===== config.mk =====
export PLATFORM = asap7
export DESIGN_NAME = frame_step_ctrl
export DESIGN_NICKNAME = d
export VERILOG_FILES = /design/src/rtl/fstep_pkg.sv /design/src/rtl/fstep_cover.sv /design/src/rtl/frame_step_ctrl.sv
export SDC_FILE = /design/constraint.sdc
export NUM_CORES = 1
export LEC_CHECK = 0
export CAP_MARGIN = 20
export CORE_MARGIN = 1.5
export CORE_UTILIZATION = 60
export CORNER = TC
export CTS_BUF_LIST = BUFx8_ASAP7_75t_R
export DETAILED_ROUTE_END_ITERATION = 12
export DONT_BUFFER_PORTS = 1
export HOLD_SLACK_MARGIN = 3.0
export PLACE_DENSITY = 0.83
export SYNTH_ARGS = -nofsm -noshare
export SYNTH_HDL_FRONTEND = slang
export SYNTH_HIERARCHICAL = 1
export SYNTH_MINIMUM_KEEP_SIZE = 0
export SYNTH_SLANG_ARGS = --single-unit

===== constraint.sdc =====
# times in ps, capacitances in fF
create_clock -name clk_i -period 2120 [get_ports clk_i]
set_clock_uncertainty 5 [all_clocks]
set_input_delay 424 -clock clk_i [delete_from_list [all_inputs] [get_ports clk_i]]
set_output_delay 424 -clock clk_i [all_outputs]
set_load 3 [all_outputs]

===== src/rtl/fstep_pkg.sv =====
// rtl/fstep_pkg.sv - shared constants, types and helpers for the frame step sequencer
//
// Purpose: coordinate width, ball and player geometry, reset positions,
// sequencer state encodings and the clamp/magnitude helpers used by the
// cover test.
package fstep_pkg;

  localparam int COORD_W     = 10;
  localparam int BALL_SIZE   = 40;
  localparam int BALL_R      = BALL_SIZE / 2;
  localparam int BALL_R2     = BALL_R * BALL_R;
  localparam int PLAYER_SIZE = 64;

  typedef logic [COORD_W-1:0] coord_t;

  typedef struct packed {
    coord_t x;
    coord_t y;
  } pos_t;

  localparam pos_t P1_INIT   = '{x: 10'd50,  y: 10'd176};
  localparam pos_t P2_INIT   = '{x: 10'd260, y: 10'd176};
  localparam pos_t BALL_INIT = '{x: 10'd260, y: 10'd120};

  localparam logic [2:0] S_IDLE   = 3'd0;
  localparam logic [2:0] S_LATCH  = 3'd1;
  localparam logic [2:0] S_CLAMP  = 3'd2;
  localparam logic [2:0] S_SQX    = 3'd3;
  localparam logic [2:0] S_SQY    = 3'd4;
  localparam logic [2:0] S_ISSUE  = 3'd5;
  localparam logic [2:0] S_WAIT   = 3'd6;
  localparam logic [2:0] S_COMMIT = 3'd7;

  // Nearest point of the player box [lo, lo+PLAYER_SIZE-1] to v.
  function automatic logic [11:0] clamp_box(input logic [11:0] v, input logic [11:0] lo);
    logic [11:0] hi;
    hi = lo + 12'(PLAYER_SIZE - 1);
    if (v < lo) return lo;
    else if (v > hi) return hi;
    else return v;
  endfunction

  // Magnitude of a signed 12-bit difference; the clamp keeps it below 2048.
  function automatic logic [10:0] mag11(input logic [11:0] d);
    logic [11:0] n;
    n = d[11] ? (12'd0 - d) : d;
    return n[10:0];
  endfunction

endpackage


===== src/rtl/fstep_cover.sv =====
// rtl/fstep_cover.sv - ball-vs-player overlap test with one shared squarer
//
// Purpose: on start_i, clamps the ball centre into the selected player box
// and registers |dx|,|dy|; the next cycle squares dx, the third squares dy,
// adds it and raises done_o with cover_o = (dx^2 + dy^2 <= radius^2).
// Ports:
//   clk_i, rst_i      clock, synchronous active-high reset
//   start_i           one-cycle start (sequencer CLAMP state)
//   sel_i             0 = player 1 box, 1 = player 2 box
//   ball_i, p1_i, p2_i positions used for the test
//   done_o, cover_o   result valid in the third cycle
module fstep_cover
  import fstep_pkg::*;
(
  input  logic clk_i,
  input  logic rst_i,
  input  logic start_i,
  input  logic sel_i,
  input  pos_t ball_i,
  input  pos_t p1_i,
  input  pos_t p2_i,
  output logic done_o,
  output logic cover_o
);

  localparam logic [1:0] PH_IDLE = 2'd0;
  localparam logic [1:0] PH_SQX  = 2'd1;
  localparam logic [1:0] PH_SQY  = 2'd2;

  logic [1:0]  phase_q;
  logic [10:0] ax_q, ay_q;
  logic [21:0] acc_q;
  pos_t        pl;
  logic [11:0] cx, cy, px, py;
  logic [10:0] sq_op;
  logic [21:0] sq, sum;

  always_comb begin
    pl = sel_i ? p2_i : p1_i;
    cx = {2'b00, ball_i.x} + 12'(BALL_R);
    cy = {2'b00, ball_i.y} + 12'(BALL_R);
    px = clamp_box(cx, {2'b00, pl.x});
    py = clamp_box(cy, {2'b00, pl.y});
  end

  // Single squarer: dx in SQX, dy in SQY.
  assign sq_op = (phase_q == PH_SQX) ? ax_q : ay_q;
  assign sq    = {11'd0, sq_op} * {11'd0, sq_op};
  assign sum   = acc_q + sq;

  assign done_o  = (phase_q == PH_SQY);
  assign cover_o = (sum <= 22'(BALL_R2));

  always_ff @(posedge clk_i) begin
    if (rst_i) begin
      phase_q <= PH_IDLE;
      ax_q    <= '0;
      ay_q    <= '0;
      acc_q   <= '0;
    end else begin
      case (phase_q)
        PH_IDLE: if (start_i) begin
          ax_q    <= mag11(cx - px);
          ay_q    <= mag11(cy - py);
          phase_q <= PH_SQX;
        end
        PH_SQX: begin
          acc_q   <= sq;
          phase_q <= PH_SQY;
        end
        default: phase_q <= PH_IDLE;
      endcase
    end
  end

endmodule


===== src/rtl/frame_step_ctrl.sv =====
// rtl/frame_step_ctrl.sv - per-frame sequencer driving the physics step handshake
//
// Purpose: each frame_tick latches buttons, computes both cover flags from
// the displayed positions, pulses en_o, waits for phy_valid_i and commits
// positions and saturating scores into display registers.
// Optional watchdog: define FSTEP_WDOG_EN to abort WAIT after TIMEOUT cycles.
// Ports:
//   clk_i, rst_i                 clock, synchronous active-high reset
//   frame_tick_i                 one pulse per video frame
//   p1_btn_i, p2_btn_i           {smash, jump, right, left}
//   phy_*_i                      physics positions, valid, game_over, winner
//   en_o                         physics step start (one cycle)
//   p*_op_*_o, p*_is_smash_o     latched ops, stable across the step
//   p1_cover_o, p2_cover_o       ball overlaps player box
//   disp_*_o                     committed positions
//   score_p1_o, score_p2_o       saturating scores; match_over_o sticky
//   frame_done_o                 one-cycle pulse in COMMIT
//   overrun_cnt_o                saturating count of dropped ticks
//   step_err_o                   sticky watchdog abort
module frame_step_ctrl
  import fstep_pkg::*;
#(
  parameter int TIMEOUT   = 64,
  parameter int MAX_SCORE = 15
) (
  input  logic         clk_i,
  input  logic         rst_i,
  input  logic         frame_tick_i,
  input  logic [3:0]   p1_btn_i,
  input  logic [3:0]   p2_btn_i,
  input  logic [9:0]   phy_p1_x_i,
  input  logic [9:0]   phy_p1_y_i,
  input  logic [9:0]   phy_p2_x_i,
  input  logic [9:0]   phy_p2_y_i,
  input  logic [9:0]   phy_ball_x_i,
  input  logic [9:0]   phy_ball_y_i,
  input  logic         phy_valid_i,
  input  logic         phy_game_over_i,
  input  logic [1:0]   phy_winner_i,
  output logic         en_o,
  output logic         p1_op_move_left_o,
  output logic         p1_op_move_right_o,
  output logic         p1_op_jump_o,
  output logic         p1_is_smash_o,
  output logic         p2_op_move_left_o,
  output logic         p2_op_move_right_o,
  output logic         p2_op_jump_o,
  output logic         p2_is_smash_o,
  output logic         p1_cover_o,
  output logic         p2_cover_o,
  output logic [9:0]   disp_p1_x_o,
  output logic [9:0]   disp_p1_y_o,
  output logic [9:0]   disp_p2_x_o,
  output logic [9:0]   disp_p2_y_o,
  output logic [9:0]   disp_ball_x_o,
  output logic [9:0]   disp_ball_y_o,
  output logic [3:0]   score_p1_o,
  output logic [3:0]   score_p2_o,
  output logic         match_over_o,
  output logic         frame_done_o,
  output logic [7:0]   overrun_cnt_o,
  output logic         step_err_o
);

  localparam logic [3:0] MAX4 = 4'(MAX_SCORE);

  logic [2:0] state_q, state_d;
  logic       sel_q;
  logic [3:0] p1_ops_q, p2_ops_q;
  logic       p1_cover_q, p2_cover_q;
  pos_t       p1_q, p2_q, ball_q;
  logic [3:0] score1_q, score2_q, score1_d, score2_d;
  logic       go_prev_q, match_over_q;
  logic [7:0] overrun_q;
  logic       cov_done, cov_hit;
  logic       wdog_expire;

`ifdef FSTEP_WDOG_EN
  localparam int WD_W = $clog2(TIMEOUT + 1);
  localparam logic [WD_W-1:0] WD_LAST = WD_W'(TIMEOUT - 1);
  logic [WD_W-1:0] wdog_q;
  logic            step_err_q;
  assign wdog_expire = (wdog_q == WD_LAST);
  assign step_err_o  = step_err_q;
`else
  logic [31:0] unused_timeout;
  assign unused_timeout = 32'(TIMEOUT);
  assign wdog_expire    = 1'b0;
  assign step_err_o     = 1'b0;
`endif

  // disp registers only move in COMMIT, so they are stable cover inputs
  // for the whole LATCH..SQY window.
  fstep_cover u_cover (
    .clk_i   (clk_i),
    .rst_i   (rst_i),
    .start_i (state_q == S_CLAMP),
    .sel_i   (sel_q),
    .ball_i  (ball_q),
    .p1_i    (p1_q),
    .p2_i    (p2_q),
    .done_o  (cov_done),
    .cover_o (cov_hit)
  );

  // Score only on the rising edge of game_over across commits.
  always_comb begin
    score1_d = score1_q;
    score2_d = score2_q;
    if (phy_game_over_i && !go_prev_q) begin
      if (phy_winner_i == 2'd1 && score1_q != MAX4) score1_d = score1_q + 4'd1;
      if (phy_winner_i == 2'd2 && score2_q != MAX4) score2_d = score2_q + 4'd1;
    end
  end

  always_comb begin
    state_d = state_q;
    case (state_q)
      S_IDLE:   if (frame_tick_i && !match_over_q) state_d = S_LATCH;
      S_LATCH:  state_d = S_CLAMP;
      S_CLAMP:  state_d = S_SQX;
      S_SQX:    state_d = S_SQY;
      S_SQY:    if (cov_done) state_d = sel_q ? S_ISSUE : S_CLAMP;
      S_ISSUE:  state_d = S_WAIT;
      S_WAIT: begin
        if (phy_valid_i) state_d = S_COMMIT;
        else if (wdog_expire) state_d = S_IDLE;
      end
      default:  state_d = S_IDLE;
    endcase
  end

  always_ff @(posedge clk_i) begin
    if (rst_i) begin
      state_q      <= S_IDLE;
      sel_q        <= 1'b0;
      p1_ops_q     <= '0;
      p2_ops_q     <= '0;
      p1_cover_q   <= 1'b0;
      p2_cover_q   <= 1'b0;
      p1_q         <= P1_INIT;
      p2_q         <= P2_INIT;
      ball_q       <= BALL_INIT;
      score1_q     <= '0;
      score2_q     <= '0;
      go_prev_q    <= 1'b0;
      match_over_q <= 1'b0;
      overrun_q    <= '0;
`ifdef FSTEP_WDOG_EN
      wdog_q       <= '0;
      step_err_q   <= 1'b0;
`endif
    end else begin
      state_q <= state_d;
      if (frame_tick_i && state_q != S_IDLE && overrun_q != 8'hFF)
        overrun_q <= overrun_q + 8'd1;
      case (state_q)
        S_LATCH: begin
          p1_ops_q <= p1_btn_i;
          p2_ops_q <= p2_btn_i;
          sel_q    <= 1'b0;
        end
        S_SQY: if (cov_done) begin
          if (sel_q) p2_cover_q <= cov_hit;
          else begin
            p1_cover_q <= cov_hit;
            sel_q      <= 1'b1;
          end
        end
`ifdef FSTEP_WDOG_EN
        S_ISSUE: wdog_q <= '0;
        S_WAIT: begin
          if (!phy_valid_i && wdog_expire) step_err_q <= 1'b1;
          else wdog_q <= wdog_q + WD_W'(1);
        end
`endif
        S_COMMIT: begin
          p1_q         <= '{x: phy_p1_x_i, y: phy_p1_y_i};
          p2_q         <= '{x: phy_p2_x_i, y: phy_p2_y_i};
          ball_q       <= '{x: phy_ball_x_i, y: phy_ball_y_i};
          score1_q     <= score1_d;
          score2_q     <= score2_d;
          go_prev_q    <= phy_game_over_i;
          match_over_q <= match_over_q | (score1_d == MAX4) | (score2_d == MAX4);
        end
        default: ;
      endcase
    end
  end

  assign en_o               = (state_q == S_ISSUE);
  assign frame_done_o       = (state_q == S_COMMIT);
  assign p1_op_move_left_o  = p1_ops_q[0];
  assign p1_op_move_right_o = p1_ops_q[1];
  assign p1_op_jump_o       = p1_ops_q[2];
  assign p1_is_smash_o      = p1_ops_q[3];
  assign p2_op_move_left_o  = p2_ops_q[0];
  assign p2_op_move_right_o = p2_ops_q[1];
  assign p2_op_jump_o       = p2_ops_q[2];
  assign p2_is_smash_o      = p2_ops_q[3];
  assign p1_cover_o         = p1_cover_q;
  assign p2_cover_o         = p2_cover_q;
  assign disp_p1_x_o        = p1_q.x;
  assign disp_p1_y_o        = p1_q.y;
  assign disp_p2_x_o        = p2_q.x;
  assign disp_p2_y_o        = p2_q.y;
  assign disp_ball_x_o      = ball_q.x;
  assign disp_ball_y_o      = ball_q.y;
  assign score_p1_o         = score1_q;
  assign score_p2_o         = score2_q;
  assign match_over_o       = match_over_q;
  assign overrun_cnt_o      = overrun_q;

endmodule


==> metrics.cfg, run 1 <==
[route]
wl_per_cell_um=2.23
viasPerCell=8.26
wl_m3_um=2060
vias=15300
drc_errors=0
drt_pass1_iterations=4
wl_m2_um=1400
routed_wl_um=4130
ant_nets=0
first_iter_violations=479
wl_m4_um=518

[synth]
synth_xor_area_share_pct=11.4
synth_cell_types=54
synth_fp_nets=1884
synth_fa_ha_area_share_pct=5.56
synth_comb_area_leader=compound AO/OA/AOI/OAI gates
yosys.area_share.simple_pct=27.1
synth.area.top_cells=DFFHQNx1, XNOR2x2, OA211x2, AO21x1, NAND2x1
ys_seq_area_share_pct=19.0
ys.warnings.count=33
synth_area_um2=207
async_reset_ff_share_pct=0
synth_area_per_cell_um2=0.117
synth_compound_area_share_pct=28.8
ys_ff_latch=135
synth_ff_type=DFFHQNx1
synth_top_area_share_pct=19.0
synthCells=1770
synth.largest_area_cell=DFFHQNx1

[clock_tree]
cts_setup_buffers=0
post_cts_resized=0
cts.sinks=135
cts_buffer_depth=2
numCtsBuffers=17
clkTransAtPathRegs_ps=19
cts_root_buf=BUFx8
cts_hold_buf=0
clock_latency_ps=67
cts_tree=built
htreeDepth=4

[timing]
fin_ws_ps=683
timing.hold.ws_ps=50.6
drv_slew=0
hold_violations=0
setup_violations=0
worstMarginPinSlew_ps=237
tns_ps=0
fmax_mhz=696
timing.final.crit_share_pct=67.8
slew_headroom_pct=26.0
period_minus_slack_ps=1437
rsz0062_at_grt=false

[global_route]
grt-ovfl-total=0
grt_max_degree=88
grt_pass1_wl_um=6610
gr-usage-all-layers_pct=10.6
grt_pass1_vias=13800

[run_status]
status=complete, no violations

[power]
p_per_area_nw_per_um2=1200
ir_drop_uv=723
total_power_w=0.000252
cellLeakagePower_nw=222

[setup_path]
critPathLaunchType=flip-flop
slowest_delay_ps=127
arrival_ps=1492
r2r-start=u_cover/phase_q[0]$_SDFFE_PP0P_
cp_max_fo=23
crit_path_frequent_cell=INVx1
setup.worst_path.start=u_cover/phase_q[0]$_SDFFE_PP0P_
critPathSlowestCell=NAND2x1
critical_path_class=reg -> reg
cp.required_ps=2175
end_kind=flip-flop

[floorplan]
placementRows=68
initial_core_util_pct=60.9
dieArea_um2=465
ios=165
fp.dieH_um=21.6
design.core.area_um2=340
dieWidth_um=21.6

[min_path]
hp-start=score_p1_o[3]$_SDFFE_PP0P_
hold_path.class=reg -> reg

[finish]
area_growth_pct=1.12
antenna-diode-count=0
fin_nets=1818
drive_above_1_share_pct=36.8
layout.cells.non_filler=1853

[place]
dp_hpwl_um=3230
dp_cells=1821
gp_congestion=0.604
place_ws_ps=697
io_buffer_count=0

[job]
maxCapViolations=0

## cells by family (layout without fill, tap and decap cells)
| group | count (synthesis) | in the layout |
|---|---|---|
| XOR/XNOR | 147 | 147 |
| adder cells (fa/ha/maj) | 66 | 66 |
| AND/OR/NAND/NOR | 608 | 608 |
| AO/OA/AOI/OAI | 508 | 508 |
| other | 2 | 2 |
| flip-flops | 135 | 135 |
| buffers and inverters | 304 | 251 |
## metrics by stage
stage                     area (um^2)  util (%)
after floorplan                   207         -
after global placement            204      60.0
after detailed placement          204      60.0
after CTS                         209      61.5
after global routing              209      61.5
final                             209      61.5
## registers in the layout (all words and copies together) (netlist names), 2 cells and up
register and count:
disp_p2_y_o 10, overrun_cnt_o 8, disp_p1_x_o 10, u_cover/acc_q 21, p1_ops_q 4, disp_p2_x_o 10, score_p1_o 4, disp_ball_y_o 10
u_cover/ax_q 10, p2_ops_q 4, disp_ball_x_o 10, disp_p1_y_o 10, u_cover/phase_q 2, score_p2_o 4, state_q 3, u_cover/ay_q 10
## cells in the final DEF (no fill, tap or decap), types with 25 or more instances in the layout
cell type | synthesis | layout
AOI21x1 | 35 | 35
NAND2x1 | 123 | 123
XNOR2x2 | 93 | 93
NOR2x1 | 41 | 41
MAJx2 | 27 | 27
AO21x1 | 149 | 149
AND4x1 | 25 | 25
OA21x2 | 49 | 49
OAI21x1 | 28 | 28
INVx1 | 214 | 215
FAx1 | 39 | 39
OA211x2 | 127 | 127
OR2x2 | 98 | 98
XOR2x2 | 46 | 46
DFFHQNx1 | 135 | 135
AND2x2 | 110 | 110
OR3x1 | 58 | 58
AND3x1 | 91 | 91
## report_power, final
part | leakage [nW] | switching (W) | internal [W]
registers | 29.6 | 0.00000356 | 0.0000804
clock network | 6.05 | 0.0000360 | 0.0000327
logic | 187 | 0.0000526 | 0.0000463
total | 222 | 0.0000922 | 0.000159
## final timing paths
path                                                    to  slack (ps)  cells after the start
worst max-delay path               p1_cover_o$_SDFFE_PP0P_         683                     30
worst min-delay path            score_p1_o[3]$_SDFFE_PP0P_          51                      1
worst max register to register     p1_cover_o$_SDFFE_PP0P_         683                     30
worst min register to register  score_p1_o[3]$_SDFFE_PP0P_          51                      1
## worst max-delay path: cells and delay by family, from the launching register on
kind	cells	cell delay, ps
adders and majority gates	5	293
and+or+nand+nor	10	451
buffers and inverters	6	234
AOI/OAI and AO/OA	8	277
xor gates and xnor gates	1	60
DFF	1	98
## layout make-up
| cell class | instances | area, um^2 |
|---|---|---|
| Timing Repair Buffer | 3 | 0.262 |
| Tie cell | 2 | 0.0875 |
| Inverter | 216 | 9.49 |
| Fill cell | 1678 | 131 |
| Multi-Input combinational cell | 1329 | 151 |
| Sequential cell | 135 | 39.4 |
| Clock inverter | 14 | 2.04 |
| Tap cell | 136 | 3.97 |
| Clock buffer | 18 | 3.15 |
## per-layer routing
layer  share of wire, %  vias to the layer above  global-route usage [%]
M1                    -                     5944                       -
M2                   34                     8224                    21.8
M3                   50                     1001                    22.2
M4                   13                      128                    5.02
M5                  3.6                        4                    2.67
M6                0.048                        0                       0
M7                    0                        -                       0
## Yosys cell counts, drive strengths merged, types with 27 or more instances
master / number
INV: 216
AO21: 150
DFFHQN: 135
OA211: 127
NAND2: 125
AND2: 111
XNOR2: 101
OR2: 98
AND3: 93
BUF: 88
OR3: 59
OA21: 49
XOR2: 46
NOR2: 41
FA: 39
AOI21: 35
OAI21: 28
MAJ: 27
Power figures use the tool's default switching activity.
==> run 2: changes to the inputs <==
--- a/config.mk
+++ b/config.mk
@@ -5,6 +5,7 @@
 export SDC_FILE = /design/constraint.sdc
 export NUM_CORES = 1
 export LEC_CHECK = 0
+export ABC_AREA = 1
 export CAP_MARGIN = 20
 export CORE_MARGIN = 1.5
 export CORE_UTILIZATION = 60
==> constraint.sdc (replaced) <==
# times in ps, capacitances in fF
create_clock -name clk_i -period 1340 [get_ports clk_i]
set_clock_uncertainty 5 [all_clocks]
set_input_delay 268 -clock clk_i [delete_from_list [all_inputs] [get_ports clk_i]]
set_output_delay 268 -clock clk_i [all_outputs]
set_load 3 [all_outputs]
==> run 2 against run 1 <==
Combinational power shrank 7.1%. Routed wire length fell by 6.3%. Critical endpoint unchanged. Global-route usage down 0.38 points. Cell area up 1.3%. Clock power is 47% higher.
==> metrics.cfg, run 2 <==
[finish]
drive_above_1_share_pct=25.4  ; was 36.8%
regMostFlops=u_cover/acc_q  ; unchanged
layout.cells.non_filler=1982  ; was 1853
antenna-diode-count=0  ; unchanged
final_common_cell=INVx1  ; unchanged
final_cell_mix=INVx1, NAND2x1, NOR2x1  ; was INVx1, AO21x1, DFFHQNx1
area_growth_pct=1.44  ; was 1.12%
largest_reg_flops=21  ; unchanged
fin_nets=1947  ; was 1818

[clock_tree]
htreeDepth=4  ; unchanged
post_cts_resized=0  ; unchanged
numCtsBuffers=17  ; unchanged
cts_root_buf=BUFx8  ; unchanged
clkTransAtPathRegs_ps=17  ; was 19 ps
clock_latency_ps=69  ; was 67 ps
cts.sinks=135  ; unchanged
cts_tree=built  ; unchanged
cts_hold_buf=0  ; unchanged
cts_setup_buffers=0  ; unchanged
cts_buffer_depth=2  ; unchanged

[floorplan]
design.core.area_um2=342  ; was 340 um^2
fp.dieH_um=21.7  ; was 21.6 um
placementRows=68  ; unchanged
dieArea_um2=469  ; was 465 um^2
initial_core_util_pct=61.1  ; was 60.9%
ios=165  ; unchanged
dieWidth_um=21.7  ; was 21.6 um

[timing]
drv_slew=0  ; unchanged
period_minus_slack_ps=1149  ; was 1437 ps
tns_ps=0  ; unchanged
hold_violations=0  ; unchanged
timing.final.crit_share_pct=85.8  ; was 67.8%
setup_violations=0  ; unchanged
fmax_mhz=870  ; was 696 MHz
worstMarginPinSlew_ps=279  ; was 237 ps
rsz0062_at_grt=false  ; unchanged
fin_ws_ps=191  ; was 683 ps
slew_headroom_pct=12.9  ; was 26.0%

[setup_path]
setup.worst_path.start=u_cover/phase_q[1]$_SDFFE_PP0P_  ; was u_cover/phase_q[0]$_SDFFE_PP0P_
critical_path_class=reg -> reg  ; unchanged
crit_path_frequent_cell=INVx1  ; unchanged
r2r-start=u_cover/phase_q[1]$_SDFFE_PP0P_  ; was u_cover/phase_q[0]$_SDFFE_PP0P_
slowest_delay_ps=87  ; was 127 ps
cp.required_ps=1385  ; was 2175 ps
rrSetupSlack_ps=191  ; was 683 ps
end_kind=flip-flop  ; unchanged
arrival_ps=1194  ; was 1492 ps
critPathLaunchType=flip-flop  ; unchanged
critPathSlowestCell=DFFHQNx1  ; was NAND2x1
cp_max_fo=31  ; was 23

[power]
p_per_area_nw_per_um2=1540  ; was 1200 nW/um^2
total_power_w=0.000327  ; was 0.000252 W
cellLeakagePower_nw=221  ; was 222 nW
ir_drop_uv=711  ; was 723 uV

[min_path]
hp-start=match_over_o$_SDFFE_PP0P_  ; was score_p1_o[3]$_SDFFE_PP0P_
hold_path.class=reg -> reg  ; unchanged

[route]
ant_nets=0  ; unchanged
viasPerCell=7.19  ; was 8.26
wl_per_cell_um=1.95  ; was 2.23 um
vias=14300  ; was 15.3k
first_iter_violations=354  ; was 479
drt_pass1_iterations=4  ; unchanged
routed_wl_um=3870  ; was 4130 um
drc_errors=0  ; unchanged

[synth]
ys.warnings.count=33  ; unchanged
synth_fa_ha_area_share_pct=4.06  ; was 5.56%
yosys.area_share.simple_pct=26.0  ; was 27.1%
synth_area_per_cell_um2=0.111  ; was 0.117 um^2
synth_top_area_share_pct=18.8  ; was 19.0%
synth_cell_types=43  ; was 54
async_reset_ff_share_pct=0  ; unchanged
synth_compound_area_share_pct=29.6  ; was 28.8%
yosysMostFrequentCell=INVx1  ; unchanged
synth_xor_area_share_pct=10.7  ; was 11.4%
synthCells=1880  ; was 1770
synth.area.top_cells=DFFHQNx1, XOR2x2, AOI21x1, NAND2x1, INVx1  ; was DFFHQNx1, XNOR2x2, OA211x2, AO21x1, NAND2x1
synth.largest_area_cell=DFFHQNx1  ; unchanged
synth_area_um2=209  ; was 207 um^2
synth_ff_type=DFFHQNx1  ; unchanged
ys_seq_area_share_pct=18.8  ; was 19.0%
synth_comb_area_leader=compound AO/OA/AOI/OAI gates  ; unchanged
synth_fp_nets=1994  ; was 1884
ys_ff_latch=135  ; unchanged
synth_commonest_cells=INVx1, NAND2x1, NOR2x1  ; was INVx1, AO21x1, DFFHQNx1

[place]
place_ws_ps=192  ; was 697 ps
io_buffer_count=0  ; unchanged
dp_hpwl_um=3180  ; was 3230 um
gp_congestion=0.592  ; was 0.604
dp_cells=1950  ; was 1821

[global_route]
grt_pass1_wl_um=6330  ; was 6610 um
grt_max_degree=69  ; was 88
gr-usage-all-layers_pct=10.3  ; was 10.6%
grt-ovfl-total=0  ; unchanged
grt_pass1_vias=13300  ; was 13.8k

[run_status]
status=complete, no violations  ; unchanged

[job]
maxCapViolations=0  ; unchanged

[run 2: cell types whose count changed in the layout (fill, tap and decap cells not counted), moves of 100 or more]
cell     before  now
INVx1       215  354
OA211x2     127    6
NOR2x1       41  156
AOI21x1      35  143
OA21x2       49  149
OAI21x1      28  128
[run 2: through the flow]
stage                     cell area (um^2)  hold WS, ps  utilization [%]
after floorplan                        209         47.0                -
after global placement                 207         48.3             60.6
after detailed placement               207         48.6             60.6
after CTS                              212         48.7             61.9
after global routing                   212         51.8             61.9
final                                  212         48.4             61.9
[run 2: kinds of logic (layout without fill, tap and decap cells)]
kind of cell / after synthesis / count (layout)
fa+ha+maj: 43 / 43
compound gates: 574 / 574
flops: 135 / 135
buf+inv: 439 / 405
xor+xnor: 139 / 139
simple gates: 548 / 548
other cells: 2 / 2
[run 2: cell type report]
cell class / count / area, um^2
multi-input combinational: 1304 / 147
fill: 1690 / 130
sequential: 135 / 39.4
inverter: 368 / 16.3
tap: 136 / 3.97
clock buffer: 17 / 2.97
clock inverter: 15 / 1.72
timing repair buffer: 5 / 0.437
tie: 2 / 0.0875
[run 2: path summary, 6_finish.rpt]
path / to / cells past startpoint
setup / recovery: p1_cover_o$_SDFFE_PP0P_ / 33
hold reg to reg: match_over_o$_SDFFE_PP0P_ / 1
hold / removal: match_over_o$_SDFFE_PP0P_ / 1
setup reg to reg: p1_cover_o$_SDFFE_PP0P_ / 33
[run 2: worst max-delay path, delay by kind of cell, from the launching register on]
kind	cells	cell delay [ps]
XOR/XNOR	3	116
flip-flops	1	87
AND/OR/NAND/NOR	11	336
buffers and inverters	6	132
adder cells (fa/ha/maj)	5	231
AO/OA/AOI/OAI	8	220
[run 2: per-layer routing]
layer | GRT usage (%) | wire [um]
M2 | 20.9 | 1310
M3 | 21.5 | 1970
M4 | 5.52 | 518
M5 | 1.75 | 71
M6 | 0 | 0
M7 | 0 | 0
[run 2: where the power goes]
part           switching [W]  internal, W   total, W  leakage, nW
clock network      0.0000524    0.0000484   0.000101         5.55
registers         0.00000448     0.000129   0.000134         29.5
logic              0.0000543    0.0000376  0.0000921          186
total               0.000111     0.000215   0.000327          221
